## src/rtl/hgame_pkg.sv

```systemverilog
// Shared types and constants for the Hunch game match controller.
package hgame_pkg;

  // Match sequencer states.
  typedef enum logic [2:0] {
    IDLE,
    CLEAR,
    PLAY,
    SCORE,
    DONE
  } state_t;

  // Round-result codes, bit map [2]=A [1]=B [0]=C.
  localparam logic [2:0] RES_NONE = 3'b000;
  localparam logic [2:0] RES_A    = 3'b100;
  localparam logic [2:0] RES_B    = 3'b010;
  localparam logic [2:0] RES_C    = 3'b001;
  localparam logic [2:0] RES_DRAW = 3'b111;

endpackage

```

## src/rtl/hgame_round_timer.sv

```systemverilog
// Round stall timer: cleared by load, counts while enabled,
// expire is high on the enabled cycle where the count sits at TIMEOUT_CYC-1.
module hgame_round_timer #(
  parameter int TIMEOUT_CYC = 16
) (
  input  logic clk,
  input  logic rst,
  input  logic load,
  input  logic en,
  output logic expire
);

  localparam int TW = (TIMEOUT_CYC > 1) ? $clog2(TIMEOUT_CYC) : 1;

  logic [TW-1:0] cnt;

  // Counter: load to zero, advance while enabled, park at the terminal count.
  always_ff @(posedge clk or posedge rst) begin
    if (rst)                 cnt <= '0;
    else if (load)           cnt <= '0;
    else if (en && !expire)  cnt <= cnt + 1'b1;
  end

  assign expire = en && (cnt == TW'(TIMEOUT_CYC - 1));

endmodule

```

## src/rtl/hgame_match_ctrl.sv

```systemverilog
// Match-level sequencer around the Hunch round FSM: resets the round FSM
// between rounds, scores each result, times out stalled rounds and
// declares the match winner(s).
module hgame_match_ctrl
  import hgame_pkg::*;
#(
  parameter int WIN_SCORE   = 3,
  parameter int MAX_ROUNDS  = 9,
  parameter int TIMEOUT_CYC = 16,
  localparam int SW = $clog2(WIN_SCORE + 1),
  localparam int RW = $clog2(MAX_ROUNDS + 1)
) (
  input  logic          CLK,
  input  logic          RST,
  input  logic          START,
  input  logic          ABORT,
  input  logic [2:0]    WINNER_DISP,
  output logic          GAME_RST,
  output logic [SW-1:0] SCORE_A,
  output logic [SW-1:0] SCORE_B,
  output logic [SW-1:0] SCORE_C,
  output logic [RW-1:0] ROUND_CNT,
  output logic [2:0]    MATCH_WINNER,
  output logic          MATCH_DONE,
  output logic          BUSY
);

  state_t        state, next_state;
  logic [2:0]    res;
  logic          expire;
  logic [SW-1:0] new_a, new_b, new_c, max_ab, max_s;
  logic [RW-1:0] new_round;
  logic [2:0]    win_mask;
  logic          done_hit;
  logic          clear_match;

  function automatic logic [SW-1:0] sat_inc(input logic [SW-1:0] s);
    return (s >= SW'(WIN_SCORE)) ? s : s + 1'b1;
  endfunction

  hgame_round_timer #(.TIMEOUT_CYC(TIMEOUT_CYC)) u_timer (
    .clk    (CLK),
    .rst    (RST),
    .load   (state == CLEAR),
    .en     (state == PLAY),
    .expire (expire)
  );

  // State register.
  always_ff @(posedge CLK or posedge RST) begin
    if (RST) state <= IDLE;
    else     state <= next_state;
  end

  // Candidate scores, round count, finish test and winner mask for the SCORE cycle.
  always_comb begin
    new_a     = (res != RES_DRAW && res[2]) ? sat_inc(SCORE_A) : SCORE_A;
    new_b     = (res != RES_DRAW && res[1]) ? sat_inc(SCORE_B) : SCORE_B;
    new_c     = (res != RES_DRAW && res[0]) ? sat_inc(SCORE_C) : SCORE_C;
    new_round = (ROUND_CNT >= RW'(MAX_ROUNDS)) ? ROUND_CNT : ROUND_CNT + 1'b1;
    done_hit  = (new_a == SW'(WIN_SCORE)) || (new_b == SW'(WIN_SCORE)) ||
                (new_c == SW'(WIN_SCORE)) || (new_round == RW'(MAX_ROUNDS));
    max_ab    = (new_a > new_b) ? new_a : new_b;
    max_s     = (max_ab > new_c) ? max_ab : new_c;
    win_mask  = {new_a == max_s, new_b == max_s, new_c == max_s};
  end

  // Next-state logic; ABORT overrides every state.
  always_comb begin
    next_state = state;
    if (ABORT) begin
      next_state = IDLE;
    end else begin
      unique case (state)
        IDLE:    if (START) next_state = CLEAR;
        CLEAR:   next_state = PLAY;
        PLAY:    if (WINNER_DISP != RES_NONE || expire) next_state = SCORE;
        SCORE:   next_state = done_hit ? DONE : CLEAR;
        DONE:    if (START) next_state = CLEAR;
        default: next_state = IDLE;
      endcase
    end
  end

  // A new match starts on the edge leaving IDLE or DONE for CLEAR.
  always_comb begin
    clear_match = (next_state == CLEAR) && (state == IDLE || state == DONE);
  end

  // Registered datapath: round-FSM reset, result latch, scores, round count, winner.
  always_ff @(posedge CLK or posedge RST) begin
    if (RST) begin
      GAME_RST     <= 1'b1;
      res          <= RES_NONE;
      SCORE_A      <= '0;
      SCORE_B      <= '0;
      SCORE_C      <= '0;
      ROUND_CNT    <= '0;
      MATCH_WINNER <= RES_NONE;
    end else begin
      GAME_RST <= (next_state == IDLE) || (next_state == CLEAR) || (next_state == DONE);
      // A real result takes precedence over a coincident timeout.
      if (state == PLAY && next_state == SCORE)
        res <= (WINNER_DISP != RES_NONE) ? WINNER_DISP : RES_DRAW;
      if (clear_match) begin
        SCORE_A      <= '0;
        SCORE_B      <= '0;
        SCORE_C      <= '0;
        ROUND_CNT    <= '0;
        MATCH_WINNER <= RES_NONE;
      end else if (state == SCORE && !ABORT) begin
        SCORE_A   <= new_a;
        SCORE_B   <= new_b;
        SCORE_C   <= new_c;
        ROUND_CNT <= new_round;
        if (next_state == DONE) MATCH_WINNER <= win_mask;
      end
    end
  end

  // Status outputs decoded from the current state.
  always_comb begin
    MATCH_DONE = (state == DONE);
    BUSY       = (state == CLEAR) || (state == PLAY) || (state == SCORE);
  end

endmodule

```

## config.mk

```make
export PLATFORM = ihp-sg13g2
export DESIGN_NAME = hgame_match_ctrl
export DESIGN_NICKNAME = d
export VERILOG_FILES = /design/src/rtl/hgame_pkg.sv /design/src/rtl/hgame_round_timer.sv /design/src/rtl/hgame_match_ctrl.sv
export SDC_FILE = /design/constraint.sdc
export NUM_CORES = 1
export LEC_CHECK = 0
export ABC_CLOCK_PERIOD_IN_PS = 1110
export BUFFER_PORTS_ARGS = -buffer_cell sg13g2_buf_2
export CAP_MARGIN = 20
export CORE_ASPECT_RATIO = 0.8
export CORE_UTILIZATION = 30
export CTS_BUF_LIST = sg13g2_buf_4
export DETAILED_ROUTE_END_ITERATION = 8
export HOLD_SLACK_MARGIN = 0.12
export MAX_ROUTING_LAYER = Metal4
export PLACE_DENSITY_LB_ADDON = 0.2
export REMOVE_ABC_BUFFERS = 1
export SYNTH_ARGS = -nofsm -noshare
export SYNTH_HDL_FRONTEND = slang
export SYNTH_SLANG_ARGS = --single-unit
```

## constraint.sdc

```tcl
create_clock -name CLK -period 1.11 [get_ports CLK]
set_input_delay 0.111 -clock CLK [delete_from_list [all_inputs] [get_ports CLK]]
set_output_delay 0.111 -clock CLK [all_outputs]
set_load 0.03 [all_outputs]
```

Word-level counts from Yosys, hierarchy flattened
Cells that the tools add are included.
Widths: inputs -> output; s select.
{ "classes": {"eq_ne": 16, "n_addsub": 5, "muxes": 28, "n_lt_le_gt_ge": 6, "n_reduce_logical": 27} }
{ "op_table": {"columns": ["operator", "count"], "rows": [
  ["$mux 2", 14],
  ["$mux 3", 8],
  ["$mux 4", 5],
  ["$pmux 3 s4", 1],
  ["$eq 3x2->1 const B", 3],
  ["$logic_or 1x1->1", 9],
  ["$add 4x1->4 const B", 2],
  ["$eq 4x4->1 const B", 2],
  ["$logic_and 1x1->1", 8],
  ["$add 2x1->2 const B", 3],
  ["$eq 2x2->1", 3],
  ["$eq 2x2->1 const B", 3],
  ["$eq 3x1->1 const B", 2],
  ["$eq 3x3->1 const B", 2],
  ["$ge 2x2->1 const B", 3],
  ["$logic_not 3->1", 2],
  ["$reduce_bool 2->1", 3],
  ["$ge 4x4->1 const B", 1],
  ["$gt 2x2->1", 2],
  ["$ne 3x3->1 const B", 1],
  ["$reduce_bool 3->1", 1],
  ["$logic_not 1->1", 2],
  ["$reduce_and 2->1", 1],
  ["$reduce_or 2->1", 1]
]} }
{ "totals": {"regBits": 24, "inputBits": 7, "wordCells": 91, "output_inout_bits": 16} }

Depth between registers and ports, before layout
Gate-level depths: netlist (run 1).
{ "depth": {"depth_word": 14, "depth_mapped": 7, "ltp_nobuf": 7} }

Cells and area by module
From an unflattened synthesis (run 1), not the netlist that was laid out.
{ "unflattened": {"cells_unflattened": 171, "hier_area_um2": 2638.0} }
{ "modules_own_cells": {"columns": ["module", "instances", "area_each_um2", "seq_area_each_um2", "cells_each"], "rows": [
  ["hgame_match_ctrl", 1, 2280.5, 979.8, 149],
  ["hgame_round_timer", 1, 357.4, 196.0, 22]
]} }

Worst setup path after synthesis (run 1)
Ideal clock, no wire load.
{ "synth_path": {"kind": "reg2reg", "startpoint": "register res[1]", "endpoint": "register MATCH_WINNER[2]", "setup_ns": 0.129, "required_time_ns": 0.981, "path_buffers": 0, "arrival_time_ns": 1.096, "synth_period_minus_slack_ns": 1.225, "setup_slack_ns": -0.115, "path_stages_with_launch": 8, "cell_sequence": "dfrbpq_1 -> nand2_2 -> a21oi_2 -> nand2b_1 -> nand4_1 -> o21ai_1 -> nand3b_1 -> a22oi_1"} }
{ "synth_via": {"elab_chain_len": 14, "word_cells_on_any_way": 30, "cone_classes": "2 x order compare; 7 x eq/ne; 11 x mux; 10 x reduce/logical"} }
{ "synth_lines": {"columns": ["item", "line", "text"], "rows": [
  ["start, declared", "hgame_match_ctrl.sv:29", "logic [2:0] res;"],
  ["start signal, assigned", "hgame_match_ctrl.sv:104", "res <= (WINNER_DISP != RES_NONE) ? WINNER_DISP : RES_DRAW;"],
  ["$ne 3x3->1", "hgame_match_ctrl.sv:57, hgame_match_ctrl.sv:58, hgame_match_ctrl.sv:59", null],
  ["$logic_and 1x1->1 (on tied branches)", "hgame_match_ctrl.sv:57, hgame_match_ctrl.sv:58", null],
  ["$mux 2 (on tied branches)", "hgame_match_ctrl.sv:57, hgame_match_ctrl.sv:58", null],
  ["$eq 2x2->1", "hgame_match_ctrl.sv:61", "done_hit = (new_a == SW'(WIN_SCORE)) || (new_b == SW'(WIN_SCORE)) ||"],
  ["$logic_or 1x1->1 (2 in series)", "hgame_match_ctrl.sv:61", null],
  ["$logic_or 1x1->1", "hgame_match_ctrl.sv:62", "(new_c == SW'(WIN_SCORE)) || (new_round == RW'(MAX_ROUNDS));"],
  ["$mux 3", "hgame_match_ctrl.sv:78", "SCORE: next_state = done_hit ? DONE : CLEAR;"],
  ["$pmux 3 s4", "hgame_match_ctrl.sv:74", "unique case (state)"],
  ["$mux 3", "hgame_match_ctrl.sv:71", "if (ABORT) begin"],
  ["$eq 3x1->1", "hgame_match_ctrl.sv:87", "clear_match = (next_state == CLEAR) && (state == IDLE || state == DONE);"],
  ["$logic_and 1x1->1", "hgame_match_ctrl.sv:87", null],
  ["$reduce_bool 2->1 (no line)", null, null],
  ["$reduce_and 2->1 (no line)", null, null],
  ["end signal, assigned", "hgame_match_ctrl.sv:116", "if (next_state == DONE) MATCH_WINNER <= win_mask;"],
  ["end, declared", "hgame_match_ctrl.sv:23", "output logic [2:0] MATCH_WINNER,"]
]} }
Several ways; a longest one is shown, not always the timed one. The select of a mux whose other input is x is not followed.
A chain may end at the register's enable or synchronous reset.

Worst setup path in the final report (run 1)
{ "layout_path": {"startpoint": "register res[0]", "endpoint": "register MATCH_WINNER[2]"} }
Same word-level chain as after synthesis.

==> results.toml, run 1 <==
[power_and_ir_drop]
pwr-share-comb = 0.353
p_clk_frac = 0.132
power_switching_uw = 785
power.density_nw_per_um2 = 832
switching_share = 0.285
p_leak_uw = 0.317
vdd_ir_drop_max_mv = 7.74
seq_power_share = 0.515
p_int_uw = 1960

[floorplanning]
well_tap_count = 0
start_util = 0.313
fp.dieW_um = 138
coreArea_um2 = 8150
pin_count = 23
dieHeight_um = 117
dieArea_um2 = 16200
rows = 21

[sta]
worst_pin_slew_ps = 241
drv_fanout = 0
fin_crit_sh = 1.09
drv_slew = 0
fin_crit_ps = 1210
slew_headroom = 0.904
setup_tns_ps = -239
setup_slack_ps = -103
hold_violations = 0
finClkSkew_ps = 9.15
rsz0062_at_grt = "true"
holdWs_ps = 145
setup_viol = 3
fmax_mhz = 824

[place]
dpl.hpwl_mm = 4.15
gp_congestion = 0.570
placedCellCount = 243
place_ws_ps = -111
portBuffers = 22

[grt]
grt_pass1_wl_mm = 8.37
grt_overflow_total = 0
antenna_found_initial = 0
first_global_vias = 1449
track_usage = 0.0636
grt_max_degree = 9

[run_status]
status = "finished, violations left"
violations = "setup timing"

[synth]
ys_seq_area_frac = 0.461
synthesis.area_um2 = 2550
ys.flop_type = "dfrbpq_1"
synthDistinctLibCells = 28
ys_warn_count = 1
synth.avg_cell_area_um2 = 14.8
synthCells = 172
ys_ff_latch = 24

[min_path]
hold_end = "state[2]"
hold_start = "START"
hp-class = "in -> reg"
min_path_cells = 4

[finish]
drive_above_1_share = 0.209
fill_cells = 526
multi_input_area_um2 = 1310
register_area_um2 = 1180
final_cell_mix = "buf_1 (48), buf_2 (30), a21oi_1 (21), dfrbpq_1 (20)"
area_growth_pct = 29.7
layout.cells.non_filler = 254
nets = 263
diodes = 0
layout_commonest_cell = "buf_1"

[worst_setup_path]
cp_common_cell = "a22oi_1"
timing.rr.end = "MATCH_WINNER[2]"
critPathKind = "reg -> reg"
crit_buf_inv = 1
critical_path_required_ps = 1190
crit_path_end_kind = "register"
crit_path_top_delay_cell = "dfrbpq_2"
startpoint_type = "register"
r2r_start = "res[0]"
r2r_slack_ps = -100
path_cells = "nand2_2, buf_2, a22oi_1, a21o_1, a21oi_2, or2_1, a221oi_1, a22oi_1"
crit_family = "compound AO/OA/AOI/OAI gates"
critical_path.max_stage_delay_ps = 200
crit_path_max_fanout = 4
worstRegToRegCells = 8
cp.arrival_ps = 1290

[routing]
drtPass1Iterations = 4
drc = 0
antenna_left = 0
via_count = 1398
drt-initial-drc-count = 34
routed_wl_mm = 5.31
via_per_inst = 5.50
routedWlPerCell_um = 20.9

[cts]
clkLatencyLatePin_ps = 200
cts_buffers = 5
clock_sinks = 24
path_clk_slew_ps = 50
cts_buffer_depth = 2
clockRootBuffer = "buf_4"
cts_tree = "done"
htree_levels = 2

[job]
max_cap_violations = 0
-- final cells by class --
| cell class | count | share of cell area |
|---|---|---|
| sequential | 24 | 0.358 |
| multi-input combinational | 131 | 0.397 |
| clock buffer | 5 | 0.0220 |
| timing repair buffer | 80 | 0.200 |
| inverter | 14 | 0.0231 |
-- cells in the mapped netlist (all sizes together) (3+ instances only) --
cell    instances  area, µm²
a21o            7       88.9
a21oi          25        238
a22oi           5       54.2
and2            9       81.6
and3            4       50.8
buf             3       21.8
dfrbpq         24       1180
inv            14       76.2
nand2          14        105
nand2b          4       36.3
nand3           3       27.2
nand3b          3       38.1
nor2           16        116
nor2b           5       45.4
nor3           10       98.0
o21ai          11       99.8
or2             3       27.2
-- worst max-delay path by stage --
stage / from / end / slack, ps / cells past startpoint
CTS: res[0] / MATCH_WINNER[2] / -60 / 8
finish: res[0] / MATCH_WINNER[2] / -100 / 8
global placement: res[2] / MATCH_WINNER[1] / -100 / 8
global route: res[0] / MATCH_WINNER[2] / -200 / 8
detailed placement: res[1] / MATCH_WINNER[2] / -110 / 8
floorplan: res[1] / MATCH_WINNER[2] / -120 / 7
-- kinds of logic after synthesis --
family,share of synthesized area
AOI/OAI and AO/OA,0.200
buffers and inverters,0.0384
muxes,0.0149
xor gates and xnor gates,0.0171
DFF,0.461
and+or+nand+nor,0.268
-- metrics by stage --
stage	instance area, µm²	power [µW]	util
global placement	3130	2310	0.383
detailed placement	3130	2300	0.383
floorplan	2530	1930	-
finish	3310	2750	0.405
CTS	3250	2720	0.399
global route	3310	2900	0.405
-- flip-flops by register name, summed over array words and instances (netlist names) --
name / count
GAME_RST: 1
MATCH_WINNER: 3
ROUND_CNT: 4
SCORE_A: 2
SCORE_B: 2
SCORE_C: 2
res: 3
state: 3
u_timer.cnt: 4
-- power by group through the flow --
stage                     sequential, µW  clock [µW]  combinational, µW
after CTS                           1420         370                934
after floorplan                     1470           0                460
after global placement              1420           0                888
final                               1420         362                971
after detailed placement            1420           0                875
after global routing                1430         404               1070
-- timing repair --
action	4_1_cts	5_1_grt
setup endpoints to repair	3	7
pin swaps	6	6
setup buffers	1	4
endpoints found under the hold margin	2	0
hold buffers	1	0
gates resized for setup	8	9
gates cloned	0	0
-- worst register-to-register path, delay by kind of cell (launching register included) --
family	cells	stage delay, ps
compound gates	5	610
buf+inv	1	90
flops	1	200
simple gates	2	190
-- routing by layer --
metal / vias up / global-route usage / routed length [µm]
Metal5: - / - / 0
Metal4: 0 / 0 / 47
Metal3: 4 / 0.0813 / 2550
Metal2: 611 / 0.103 / 2710
Metal1: 783 / - / -
Power figures use the tool's default switching activity.
==> inputs of run 2 (changes only) <==
Settings changed: BUFFER_PORTS_ARGS -buffer_cell sg13g2_buf_2 to -buffer_cell sg13g2_buf_1, SLEW_MARGIN from default to 30.
==> results.toml, run 2 (synthesized netlist as in run 1, its figures left out) <==
[power_and_ir_drop]
power.total_uw = 2730
pwr-share-comb = 0.351
power_switching_uw = 754
p_clk_frac = 0.128
p_leak_uw = 0.318
switching_share = 0.276
power.density_nw_per_um2 = 838
p_int_uw = 1980
seq_power_share = 0.521
vdd_ir_drop_max_mv = 9.01

[worst_setup_path]
critical_path.max_stage_delay_ps = 200
critical_path_required_ps = 1180
crit_path_max_fanout = 4
cp_common_cell = "buf_1"
crit_path_top_delay_cell = "dfrbpq_2"
path_cells = "buf_1, nand2_2, buf_1, a21oi_1, a21oi_1, a21oi_2, or2_1, buf_1, buf_1, buf_2, a21oi_2, o21ai_1"
critPathKind = "reg -> reg"
crit_path_end_kind = "register"
startpoint_type = "register"
cp.arrival_ps = 1270

[sta]
fin_crit_ps = 1200
drv_slew = 0
finClkSkew_ps = 6.29
fmax_mhz = 830
setup_viol = 3
setup_slack_ps = -94.3
hold_violations = 0
slew_headroom = 0.916
worst_pin_slew_ps = 211
holdWs_ps = 128
drv_fanout = 0
fin_crit_sh = 1.08
rsz0062_at_grt = "true"

[routing]
routedWlPerCell_um = 19.4
antenna_left = 0
wl_metal3_mm = 2.34
drc = 0
via_per_inst = 5.57
metal4_length_um = 46
drt-initial-drc-count = 35
drtPass1Iterations = 4
via_count = 1404
routed_wl_mm = 4.89
drt-metal2-wl_mm = 2.50

[grt]
grt_overflow_total = 0
antenna_found_initial = 0
grt_max_degree = 9
first_global_vias = 1493
grt_pass1_wl_mm = 8.24
track_usage = 0.0603

[finish]
nets = 261
drive_above_1_share = 0.119
final_cell_mix = "buf_1 (70), a21oi_1 (21), dfrbpq_1 (20), nor2_1 (15), inv_1 (14)"
diodes = 0
layout_commonest_cell = "buf_1"
area_growth_pct = 27.8
fill_cells = 538
final_core_util = 0.400
biggestRegsByFlops = "ROUND_CNT (4), u_timer.cnt (4)"

[floorplanning]
coreArea_um2 = 8150
dieHeight_um = 117
start_util = 0.313
rows = 21
fp.dieW_um = 138
pin_count = 23
dieArea_um2 = 16200
well_tap_count = 0

[cts]
path_clk_slew_ps = 50
cts_buffer_depth = 2
clockRootBuffer = "buf_4"
cts_tree = "done"
cts_buffers = 5
clock_sinks = 24
clkLatencyLatePin_ps = 190
htree_levels = 2

[place]
portBuffers = 22
dpl.hpwl_mm = 3.92
place_ws_ps = -121
gp_congestion = 0.570

[run_status]
violations = "setup timing"
status = "finished, violations left"

[min_path]
hp-class = "in -> reg"

[job]
max_cap_violations = 0
run 2: cell types whose count changed in the layout (fill, tap and decap cells not counted), moves of 2 or more:
cell	before	now
buf_4	5	7
nand2_2	1	4
buf_2	30	4
buf_1	48	70
nand2_1	13	10
run 2: stage by stage:
stage	instances	instance area (µm²)	TNS (ps)
finish	252	3260	-237
floorplan	169	2530	-370
global route	252	3260	-596
CTS	247	3190	-141
global placement	239	3070	-211
detailed placement	239	3070	-309
run 2: final timing paths:
check,from,to,slack [ps],depth (start not counted)
worst min register to register,u_timer.cnt[2],u_timer.cnt[2],300,2
worst max register to register,res[0],MATCH_WINNER[0],-90,12
worst max-delay path,res[0],MATCH_WINNER[0],-90,12
max in group asynchronous,RST,SCORE_C[1],620,3
worst min-delay path,ABORT,GAME_RST,130,2
min in group asynchronous,RST,u_timer.cnt[0],290,2
run 2: power groups by stage:
stage	Sequential (µW)	Clock [µW]	Combinational, µW
after global routing	1440	397	1070
after detailed placement	1430	0	836
after floorplan	1470	0	460
after global placement	1430	0	848
final	1420	349	959
after CTS	1430	366	896
run 2: per-layer routing:
layer | GRT usage | vias up | part of all wire
Metal2 | 0.100 | 616 | 0.51
Metal1 | - | 778 | -
Metal3 | 0.0753 | 10 | 0.48
Metal4 | 0 | 0 | 0.0094
Metal5 | - | - | 0
run 2: worst max-delay path: cells and delay by family, from the launching register on:
family	cells	cell delay, ps
AO/OA/AOI/OAI	5	350
AND/OR/NAND/NOR	2	160
buffers and inverters	5	370
flip-flops	1	200
run 2: final cells by class:
class	instances	area [µm²]	area share
clock buffer	5	72.6	0.0223
multi-input combinational	131	1310	0.401
inverter	14	76.2	0.0234
sequential	24	1180	0.363
timing repair buffer	78	621	0.190
run 2: timing repair:
item / 4_1_cts / 5_1_grt
pin swaps: 8 / 8
hold buffers: 0 / 0
resized for setup: 9 / 8
endpoints found under the setup margin: 4 / 7
setup buffers: 3 / 5
==> inputs of run 3 (changes only) <==
Settings changed: TNS_END_PERCENT from default to 30.
==> results.toml, run 3 (synthesized netlist as in run 1, its figures left out) <==
[run_status]
status = "finished, violations left"
violations = "setup timing"

[place]
portBuffers = 22
dpl.hpwl_mm = 3.92
gp_congestion = 0.570
placedCellCount = 239
place_area_um2 = 3070

[job]
max_cap_violations = 0

[finish]
biggestRegsByFlops = "ROUND_CNT (4), u_timer.cnt (4)"
stdcell_area_um2 = 3220
final_core_util = 0.395
diodes = 0
register_area_um2 = 1180
drive_above_1_share = 0.104
final_cell_mix = "buf_1 (68), a21oi_1 (22), dfrbpq_1 (20), nor2_1 (16), inv_1 (14)"
fill_cells = 537
multi_input_area_um2 = 1290
layout.cells.non_filler = 249
area_growth_pct = 26.4
nets = 258
layout_commonest_cell = "buf_1"

[floorplanning]
coreArea_um2 = 8150
pin_count = 23
dieHeight_um = 117
start_util = 0.313
fp.dieW_um = 138
dieArea_um2 = 16200
well_tap_count = 0
rows = 21

[power_and_ir_drop]
pwr-share-comb = 0.338
switching_share = 0.275
power.density_nw_per_um2 = 830
vdd_ir_drop_max_mv = 6.93
p_clk_frac = 0.130
power_switching_uw = 734
seq_power_share = 0.532
p_int_uw = 1940
p_leak_uw = 0.320

[worst_setup_path]
cp.arrival_ps = 1290
r2r_start = "res[0]"
r2r_slack_ps = -120
critPathKind = "reg -> reg"
startpoint_type = "register"
crit_path_end_kind = "register"
critical_path_required_ps = 1170
timing.rr.end = "MATCH_WINNER[2]"
crit_path_max_fanout = 4
worstRegToRegCells = 8

[min_path]
hold_start = "ABORT"
hold_end = "GAME_RST"
min_path_cells = 2
hp-class = "in -> reg"

[sta]
worst_pin_slew_ps = 211
fin_crit_ps = 1230
slew_headroom = 0.916
finClkSkew_ps = 5.29
drv_slew = 0
setup_slack_ps = -118
setup_tns_ps = -261
fin_crit_sh = 1.11
fmax_mhz = 814
rsz0062_at_grt = "true"
setup_viol = 3
drv_fanout = 0
hold_violations = 0

[grt]
grt_pass1_wl_mm = 8.20
first_global_vias = 1493
grt_overflow_total = 0
antenna_found_initial = 0
track_usage = 0.0600
grt_max_degree = 9

[routing]
via_count = 1390
drc = 0
antenna_left = 0
drt-initial-drc-count = 38
drtPass1Iterations = 4
routedWlPerCell_um = 19.5
routed_wl_mm = 4.86
via_per_inst = 5.58

[cts]
cts_tree = "done"
cts_buffers = 5
htree_levels = 2
clock_sinks = 24
clockRootBuffer = "buf_4"
ctsHoldBuffers = 0
clkLatencyLatePin_ps = 190
path_clk_slew_ps = 50
cts_buffer_depth = 2
## run 3: through the flow
step	worst slack [ps]	power (µW)	hold WS (ps)
6_report	-118	2670	130
3_5_place_dp	-121	2260	294
5_1_grt	-213	2850	140
4_1_cts	-82.0	2630	127
3_3_place_gp	-86.6	2280	288
2_1_floorplan	-115	1930	173
## run 3: worst max-delay path by stage
stage,from,to,slack [ps],cells past startpoint
final,res[0],MATCH_WINNER[2],-120,8
after global routing,res[1],MATCH_WINNER[2],-210,8
after CTS,res[1],MATCH_WINNER[2],-80,8
after detailed placement,res[1],MATCH_WINNER[2],-120,8
after global placement,res[1],MATCH_WINNER[2],-90,8
after floorplan,res[1],MATCH_WINNER[2],-120,7
## run 3: timing repair
action                                  CTS  global route
endpoints found under the setup margin    4             7
endpoints found under the hold margin     0             0
setup buffers                             0             5
cloned                                    0             0
resized for setup                         2            11
pin swaps                                 4             9
## run 3: area by class of cell
class | count | share of cell area
Clock buffer | 5 | 0.0225
Sequential cell | 24 | 0.367
Timing Repair Buffer | 75 | 0.185
Inverter | 14 | 0.0236
Multi-Input combinational cell | 131 | 0.401
## run 3: routing by layer
| metal | vias to the layer above | wire length [µm] | GRT usage |
|---|---|---|---|
| Metal5 | - | 0 | - |
| Metal4 | 0 | 40 | 0 |
| Metal3 | 14 | 2320 | 0.0751 |
| Metal2 | 605 | 2500 | 0.0995 |
| Metal1 | 771 | - | - |
## run 3: critical path, cell delays in order (launching register included)
cell and delay (ps):
dfrbpq_2 200, nand2_2 70, buf_2 90, and2_1 80
a22oi_1 120, nor2_1 80, or2_1 120, a221oi_1 220
a22oi_1 120
## run 3: power by group through the flow
stage | logic [µW] | registers, µW | clock network (µW)
finish | 904 | 1420 | 347
global route | 1020 | 1440 | 397
CTS | 843 | 1420 | 366
detailed placement | 836 | 1430 | 0
global placement | 848 | 1430 | 0
floorplan | 460 | 1470 | 0
